===== config.mk =====
export PLATFORM = asap7
export DESIGN_NAME = fc2_bias_add
export DESIGN_NICKNAME = d
export VERILOG_FILES = /design/src/rtl/fc2_bias_add.sv
export SDC_FILE = /design/constraint.sdc
export NUM_CORES = 1
export LEC_CHECK = 0
export ABC_AREA = 1
export BUFFER_PORTS_ARGS = -buffer_cell BUFx4_ASAP7_75t_R
export CAP_MARGIN = 20
export CORE_ASPECT_RATIO = 0.8
export CORE_UTILIZATION = 30
export CORNER = TC
export DETAILED_ROUTE_END_ITERATION = 8
export SETUP_SLACK_MARGIN = 5.0
export SLEW_MARGIN = 40
export SYNTH_ARGS = -nofsm -noshare
export SYNTH_HDL_FRONTEND = slang
export SYNTH_SLANG_ARGS = --single-unit

===== constraint.sdc =====
# times in ps, capacitances in fF
create_clock -name clk -period 1135 [get_ports clk]
set_input_delay 340.5 -clock clk [delete_from_list [all_inputs] [get_ports clk]]
set_output_delay 340.5 -clock clk [all_outputs]
set_load 1 [all_outputs]

===== src/rtl/fc2_bias_add.sv =====
// fc2_bias_add: FC2 bias consumer. Steps the bias ROM reader with one-cycle
// read-enable pulses, captures each bias word after the ROM latency, adds it
// to the matching accumulator word, then requantises and saturates to int8.
module fc2_bias_add #(
    parameter int NUM_OUT    = 10,
    parameter int ACC_W      = 24,
    parameter int ROM_LAT    = 1,
    parameter int BIAS_SHIFT = 4,
    parameter int OUT_SHIFT  = 8,
    parameter int RELU       = 0
) (
    input  logic                    clk,
    input  logic                    rst_n,
    input  logic                    start,
    output logic                    bias_en,
    input  logic signed [7:0]       bias_data,
    input  logic                    acc_valid,
    input  logic signed [ACC_W-1:0] acc_data,
    output logic                    acc_ready,
    output logic                    out_valid,
    output logic signed [7:0]       out_data,
    input  logic                    out_ready,
    output logic                    busy,
    output logic                    done
);

    typedef enum logic [2:0] {S_IDLE, S_FETCH, S_WAIT, S_ACC, S_OUT} state_t;

    localparam int IDX_W = (NUM_OUT > 1) ? $clog2(NUM_OUT) : 1;
    localparam int LAT_W = (ROM_LAT > 1) ? $clog2(ROM_LAT) : 1;
    // Wide enough that neither the accumulator nor the shifted bias can overflow
    localparam int SUM_W = (ACC_W + 9 > BIAS_SHIFT + 9) ? ACC_W + 9 : BIAS_SHIFT + 9;

    localparam logic [IDX_W-1:0]        LAST_IDX  = IDX_W'(NUM_OUT - 1);
    localparam logic [LAT_W-1:0]        LAST_WAIT = LAT_W'(ROM_LAT - 1);
    localparam logic signed [SUM_W-1:0] SAT_MAX   = SUM_W'(127);
    localparam logic signed [SUM_W-1:0] SAT_MIN   = SUM_W'(-128);

    state_t             state_q, state_d;
    logic [IDX_W-1:0]   idx_q;
    logic [LAT_W-1:0]   wcnt_q;
    logic signed [7:0]  bias_q;
    logic               bias_en_d, acc_ready_d, out_valid_d, busy_d, done_d;
    logic signed [SUM_W-1:0] acc_x, bias_x, sum, q;
    logic signed [7:0]  res;

    wire acc_fire  = (state_q == S_ACC) && acc_valid;
    wire out_fire  = (state_q == S_OUT) && out_ready;
    wire last_idx  = (idx_q == LAST_IDX);
    wire wait_last = (state_q == S_WAIT) && (wcnt_q == LAST_WAIT);

    // State register
    always_ff @(posedge clk or negedge rst_n) begin
        if (!rst_n) state_q <= S_IDLE;
        else        state_q <= state_d;
    end

    // Next-state logic: one enable pulse per neuron, never re-issued
    always_comb begin
        state_d = state_q;
        case (state_q)
            S_IDLE:  if (start) state_d = S_FETCH;
            S_FETCH: state_d = S_WAIT;
            S_WAIT:  if (wait_last) state_d = S_ACC;
            S_ACC:   if (acc_fire) state_d = S_OUT;
            S_OUT:   if (out_fire) state_d = last_idx ? S_IDLE : S_FETCH;
            default: state_d = S_IDLE;
        endcase
    end

    // Output decode from the next state so every output leaves a flop
    always_comb begin
        bias_en_d   = (state_d == S_FETCH);
        acc_ready_d = (state_d == S_ACC);
        out_valid_d = (state_d == S_OUT);
        busy_d      = (state_d != S_IDLE);
        done_d      = out_fire && last_idx;
    end

    // Registered control outputs
    always_ff @(posedge clk or negedge rst_n) begin
        if (!rst_n) begin
            bias_en   <= 1'b0;
            acc_ready <= 1'b0;
            out_valid <= 1'b0;
            busy      <= 1'b0;
            done      <= 1'b0;
        end else begin
            bias_en   <= bias_en_d;
            acc_ready <= acc_ready_d;
            out_valid <= out_valid_d;
            busy      <= busy_d;
            done      <= done_d;
        end
    end

    // Bias add, floor shift, optional ReLU, int8 saturation
    always_comb begin
        acc_x  = {{(SUM_W-ACC_W){acc_data[ACC_W-1]}}, acc_data};
        bias_x = {{(SUM_W-8){bias_q[7]}}, bias_q} <<< BIAS_SHIFT;
        sum    = acc_x + bias_x;
        q      = sum >>> OUT_SHIFT;
        if (RELU != 0 && q < 0) q = '0;
        if (q > SAT_MAX)      res = 8'sd127;
        else if (q < SAT_MIN) res = -8'sd128;
        else                  res = q[7:0];
    end

    // Neuron index, ROM latency counter, bias capture and result register
    always_ff @(posedge clk or negedge rst_n) begin
        if (!rst_n) begin
            idx_q    <= '0;
            wcnt_q   <= '0;
            bias_q   <= '0;
            out_data <= '0;
        end else begin
            if (state_q == S_IDLE)  idx_q <= '0;
            else if (out_fire)      idx_q <= last_idx ? '0 : idx_q + 1'b1;
            if (state_q == S_FETCH)     wcnt_q <= '0;
            else if (state_q == S_WAIT) wcnt_q <= wcnt_q + 1'b1;
            if (wait_last) bias_q   <= bias_data;
            if (acc_fire)  out_data <= res;
        end
    end

endmodule


==> flow_summary.ini, run 1 <==
[global_routing]
grt_pass1_wl_um = 1266
grt_usage = 0.05106
grt_pass1_vias = 2822
grt_overflow = 0
grt_max_degree = 29

[setup_path]
critPathMaxStageDelay_ps = 42
crit_type = in2reg
worst_path_dominant_cell_family = compound AO/OA/AOI/OAI gates
crit_path_start_kind = input pin
required_ps = 1185
cp_slowest_cell = OAI21x1
path_cells = BUFx4 -> XOR2x2 -> NOR2x1 -> NAND2x1 -> OAI21x1 -> AOI21x1 -> OAI21x1 -> AOI21x1 -> FAx1 -> INVx1 -> AND3x1 -> AND3x1 -> AND3x1 -> NAND2x1 -> OAI21x1 -> AOI21x1
crit_arrival_ps = 739
path_max_fanout = 7
critPathBufInv = 2
crit_path_end_kind = flip-flop

[route]
drtIter0Drc = 55
num_vias = 2806
drc = 0
drt-pass1-iter-count = 2
routedWlPerCell_um = 1.509
vias_per_cell = 5.692
postRouteWirelength_um = 744
ant_nets = 0

[cts]
cts_setup_buffers = 0
clockBufferDepth = 2
cts_hold_buf = 0
cts-root-buf = BUFx4
clock-sinks = 28
numCtsBuffers = 3
clk_pin_slew_ps = 30
cts.htree.levels = 1
cts_resized = 0
insertion_delay_ps = 56
cts_tree = built

[layout]
final_common_cell = INVx1
num_antenna_cells = 0
final_cell_mix = INVx1 (57), BUFx4 (48), NOR2x1 (44), NAND2x1 (42)
nets = 456
design_area_um2 = 49.27
drive_gt1_frac = 0.2878
area_growth_pct = 19.02

[floorplan]
die_w_um = 15.13
initial_core_util = 0.3087
core_um2 = 134.1
ioPinCount = 50
fp.dieH_um = 12.51
rows = 38
dieArea_um2 = 189.2

[yosys]
synth_fa_ha_area_frac = 0.004931
yosysTopAreaCell = DFFASRHQNx1
synth_comb_area_leader = simple AND/OR/NAND/NOR gates
synth-xor-area-share = 0.1645
yosysSeqAreaShare = 0.2564
ys_warn_count = 1
netlist.area_leader.share = 0.2564
syn_inst = 344
synth_ff_type = DFFASRHQNx1
avgSynthCellArea_um2 = 0.1203
ys_top_cells_by_area = DFFASRHQNx1 (26%), XOR2x2 (11%), NOR2x1 (9.3%)
ys_types = 27
synth_compound_area_frac = 0.2156
synth_seq_cells = 28
synthSimpleGateAreaFrac = 0.2772
async_flop_share = 1.000
synth_area_um2 = 41.39

[run]
maxCapViolCount = 0

[place]
placed_area_um2 = 48.89
port_buffers = 45
place.gp.congestion = 0.5523
hpwl_um = 660.7

[sta]
setup_violations = 0
post-route-period-util = 0.6071
rsz0062_at_grt = false
hold_violations = 0
max_slew_margin = 0.7275
fin_tns_setup_ps = 0
report.final.slew_viol_count = 0
worst_pin_slew_ps = 87.20
fin_skew_ps = 3.842
max_freq_mhz = 1451
period_needed_ps = 689.1

[power]
power_leakage_nw = 34.34
power_density_mw_per_mm2 = 5600
irDropWorstVdd_v = 0.001124

[status]
status = finished, final reports clean

[worst_hold_path]
hold_class = reg2reg
-- layout make-up --
class | count | area (µm²)
clock inverter | 1 | 0.07290
fill | 711 | 84.81
inverter | 58 | 2.566
tap | 76 | 2.216
clock buffer | 3 | 0.3062
sequential | 28 | 10.61
timing repair buffer | 47 | 4.855
tie | 28 | 1.225
multi-input combinational | 252 | 27.41
-- per-layer routing --
metal / vias to the layer above / GRT usage / routed length [µm]
M7: - / 0 / 0
M6: 0 / 0 / 0
M5: 0 / 0.007658 / 15
M4: 21 / 0.01774 / 58
M3: 104 / 0.09719 / 327
M2: 1493 / 0.1255 / 343
M1: 1188 / - / -
-- sequential cells by signal (all words and copies together) (netlist names), 2 cells and up --
name and flops:
out_data 8, bias_q 8, state_q 2, idx_q 4
-- worst paths after layout --
check                            start  slack (ps)  cells after the start          end
setup / recovery           acc_data[8]         446                     16  out_data[0]
hold / removal             out_data[7]          56                      1  out_data[7]
setup reg to reg             bias_q[7]         595                     18  out_data[0]
hold reg to reg            out_data[7]          56                      1  out_data[7]
max in group asynchronous        rst_n         822                      1    bias_q[0]
min in group asynchronous        rst_n         288                      1     idx_q[2]
-- stage by stage --
stage	hold WS (ps)	cells	worst slack, ps	utilization	power [W]
floorplan	54.97	371	449.4	-	0.0002373
global placement	57.52	487	385.1	0.3627	0.0002612
detailed placement	58.04	489	383.9	0.3646	0.0002647
CTS	56.80	493	442.7	0.3674	0.0002785
global route	59.50	493	426.2	0.3674	0.0002907
finish	55.91	493	445.9	0.3674	0.0002759
-- logic make-up (layout without fill, tap and decap cells) --
group                      count (synthesis)  after routing
AOI/OAI and AO/OA                         83             83
xor gates and xnor gates                  42             42
adders and majority gates                  1              1
buffers and inverters                     63            109
DFF                                       28             28
other                                      1             28
and+or+nand+nor                          126            126
-- report_power, final --
part | switching, W | leakage, nW | total [W] | internal (W)
combinational | 0.000112 | 29.2 | 0.000207 | 0.0000956
sequential | 0.0000110 | 4.73 | 0.0000546 | 0.0000436
clock | 0.00000883 | 0.435 | 0.0000140 | 0.00000521
total | 0.000131 | 34.3 | 0.000276 | 0.000144
-- synthesized netlist by cell type, types with 2 or more instances --
| master | n |
|---|---|
| BUFx2 | 2 |
| OR2x2 | 2 |
| OA21x2 | 12 |
| NOR2x2 | 2 |
| NAND2x1 | 42 |
| BUFx12f | 2 |
| XOR2x2 | 28 |
| XNOR2x1 | 5 |
| NAND2x2 | 3 |
| DFFASRHQNx1 | 28 |
| AND3x1 | 17 |
| AND2x2 | 11 |
| NAND3x1 | 2 |
| INVx1 | 57 |
| AO21x1 | 20 |
| OAI21x1 | 23 |
| AOI21x1 | 25 |
| AO32x1 | 2 |
| XNOR2x2 | 9 |
| OR3x1 | 2 |
| NOR2x1 | 44 |
(Power assumes the default switching activity.)
==> run 2: changes to the inputs <==
Settings changed: ABC_AREA 1 to 0.
Clock period 1135 ps to 650 ps, I/O delays scaled along.
==> run 2 against run 1 <==
Critical path type unchanged. Sequential power grew 81%. Routed wire length grew 4.8%. Die area shrank 1.9%. Via count grew 4.6%. Hold slack gained 8.8 ps. Core utilization shrank 1.0 points.
==> flow_summary.ini, run 2 <==
[sta]
hold_violations = 0
fin_skew_ps = 3.358
report.final.slew_viol_count = 0
worst_pin_slew_ps = 136.8
whs_ps = 64.72
setup_violations = 0
max_slew_margin = 0.5725
period_needed_ps = 577.4
max_freq_mhz = 1732
fin_tns_setup_ps = 0
rsz0062_at_grt = false
post-route-period-util = 0.8883
layout_setup_ws_ps = 72.59

[power]
power_density_mw_per_mm2 = 9702
irDropWorstVdd_v = 0.001941
power_leakage_nw = 34.61

[cts]
numCtsBuffers = 3
cts-root-buf = BUFx4
cts_hold_buf = 0
clock-sinks = 28
clockBufferDepth = 2
insertion_delay_ps = 57
clk_pin_slew_ps = 30
cts_tree = built
cts_setup_buffers = 0
cts_resized = 0
cts.htree.levels = 1

[floorplan]
die_w_um = 14.99
ioPinCount = 50
rows = 38
core_um2 = 133.0
fp.dieH_um = 12.39
dieArea_um2 = 185.7
initial_core_util = 0.3045

[yosys]
ys_warn_count = 1
avgSynthCellArea_um2 = 0.1310
ys_types = 45
yosysTopAreaCell = DFFASRHQNx1
netlist.area_leader.share = 0.2622
async_flop_share = 1.000
synth_most_common_cell = INVx1
synth_area_um2 = 40.49
synth_ff_type = DFFASRHQNx1
ys_top_cells_by_area = DFFASRHQNx1 (26%), XNOR2x2 (9.1%), AO21x1 (6.0%)
synth_seq_cells = 28
syn_inst = 309
yosysSeqAreaShare = 0.2622
synth_common_cells = INVx1 (34), AO21x1 (28), DFFASRHQNx1 (28)

[worst_hold_path]
hold_start = idx_q[3]
hold_class = reg2reg

[route]
vias_per_cell = 6.535
num_vias = 2934
ant_nets = 0
postRouteWirelength_um = 780
drtIter0Drc = 53
drt-pass1-iter-count = 3
drc = 0
routedWlPerCell_um = 1.737

[layout]
design_area_um2 = 47.49
final_common_cell = BUFx4
num_antenna_cells = 0
top_regs = bias_q x8, out_data x8, idx_q x4
drive_gt1_frac = 0.4155
area_growth_pct = 17.28
final_cell_mix = BUFx4 (48), INVx1 (34), AO21x1 (28), DFFASRHQNx1 (28), TIEHIx1 (28)
nets = 412

[setup_path]
worstSetupStartpoint = acc_data[12]
path_max_fanout = 7
required_ps = 700
crit_path_end_kind = flip-flop
crit_path_start_kind = input pin
crit_arrival_ps = 627
r2r-start = bias_q[7]
crit_type = in2reg

[place]
port_buffers = 45
hpwl_um = 648.8
place_ws_ps = 13.39
placed_area_um2 = 47.11
place.gp.congestion = 0.5451

[global_routing]
grt_overflow = 0
grt_usage = 0.05245
m2_usage = 0.1323
m3_usage = 0.09398
grt_pass1_vias = 2724
gr-usage-m4 = 0.01856
grt_max_degree = 29
top_usage_layer = M2
grt_pass1_wl_um = 1287

[run]
maxCapViolCount = 0

[status]
status = finished, final reports clean
==> run 2: cell count changes after synthesis, sizes merged, moves of 10 or more <==
cell	delta
AO21	+10
XNOR2	+13
NAND2	-35
AOI21	-21
OR3	+10
AND3	-10
XOR2	-25
INV	-23
OAI21	-19
OR2	+11
BUF	+14
OA21	+10
NOR2	-40
==> run 2: path summary, 6_finish.rpt <==
path | slack [ps] | cells past startpoint | to
min in group asynchronous | 144 | 1 | idx_q[0]
hold / removal | 65 | 1 | idx_q[3]
max in group asynchronous | 484 | 1 | bias_q[6]
setup reg to reg | 159 | 12 | out_data[0]
setup / recovery | 73 | 13 | out_data[0]
hold reg to reg | 65 | 1 | idx_q[3]
==> run 2: area by class of cell <==
type,instances,area [µm²]
clock buffer,3,0.3062
clock inverter,1,0.07290
fill,683,85.48
timing repair buffer,52,5.205
tap,76,2.216
inverter,35,1.545
multi-input combinational,226,26.30
tie,28,1.225
sequential,28,10.61
==> run 2: cell families (layout without fill, tap and decap cells) <==
| kind of cell | count (synthesis) | in the layout | share of synthesized area |
|---|---|---|---|
| AND/OR/NAND/NOR | 98 | 98 | 0.2452 |
| flip-flops | 28 | 28 | 0.2622 |
| AO/OA/AOI/OAI | 96 | 96 | 0.2758 |
| adder cells (fa/ha/maj) | 2 | 2 | 0.008282 |
| other | 1 | 28 | 0.001080 |
| buffers and inverters | 54 | 91 | 0.08714 |
| XOR/XNOR | 30 | 30 | 0.1203 |
==> run 2: worst max-delay path, stage by stage <==
cell     delay (ps)
BUFx4            23
OR3x1            33
OA21x2           27
AO221x1          30
AO21x2           31
AO32x2           41
OA21x2           26
OAI21x1          15
FAx1             64
NOR2x1           18
AND5x1           38
AO32x1           57
OAI22x1          24
==> run 2: report_power, final <==
part / switching [W] / internal [W] / total (W)
clock network: 0.0000159 / 0.00000911 / 0.0000250
registers: 0.0000194 / 0.0000793 / 0.0000987
logic: 0.000155 / 0.000182 / 0.000337
==> run 2: routing by layer <==
| layer | vias up | wire length, µm |
|---|---|---|
| M1 | 1183 | - |
| M2 | 1604 | 350 |
| M3 | 120 | 340 |
| M4 | 27 | 58 |
| M5 | 0 | 31 |
| M6 | 0 | 0 |
| M7 | - | 0 |
==> run 2: per-stage QoR <==
step           instances   power, W  utilization
2_1_floorplan        336  0.0003988            -
3_3_place_gp         445  0.0004369       0.3543
3_5_place_dp         445  0.0004395       0.3543
4_1_cts              449  0.0004641       0.3571
5_1_grt              449  0.0004825       0.3571
6_report             449  0.0004607       0.3571
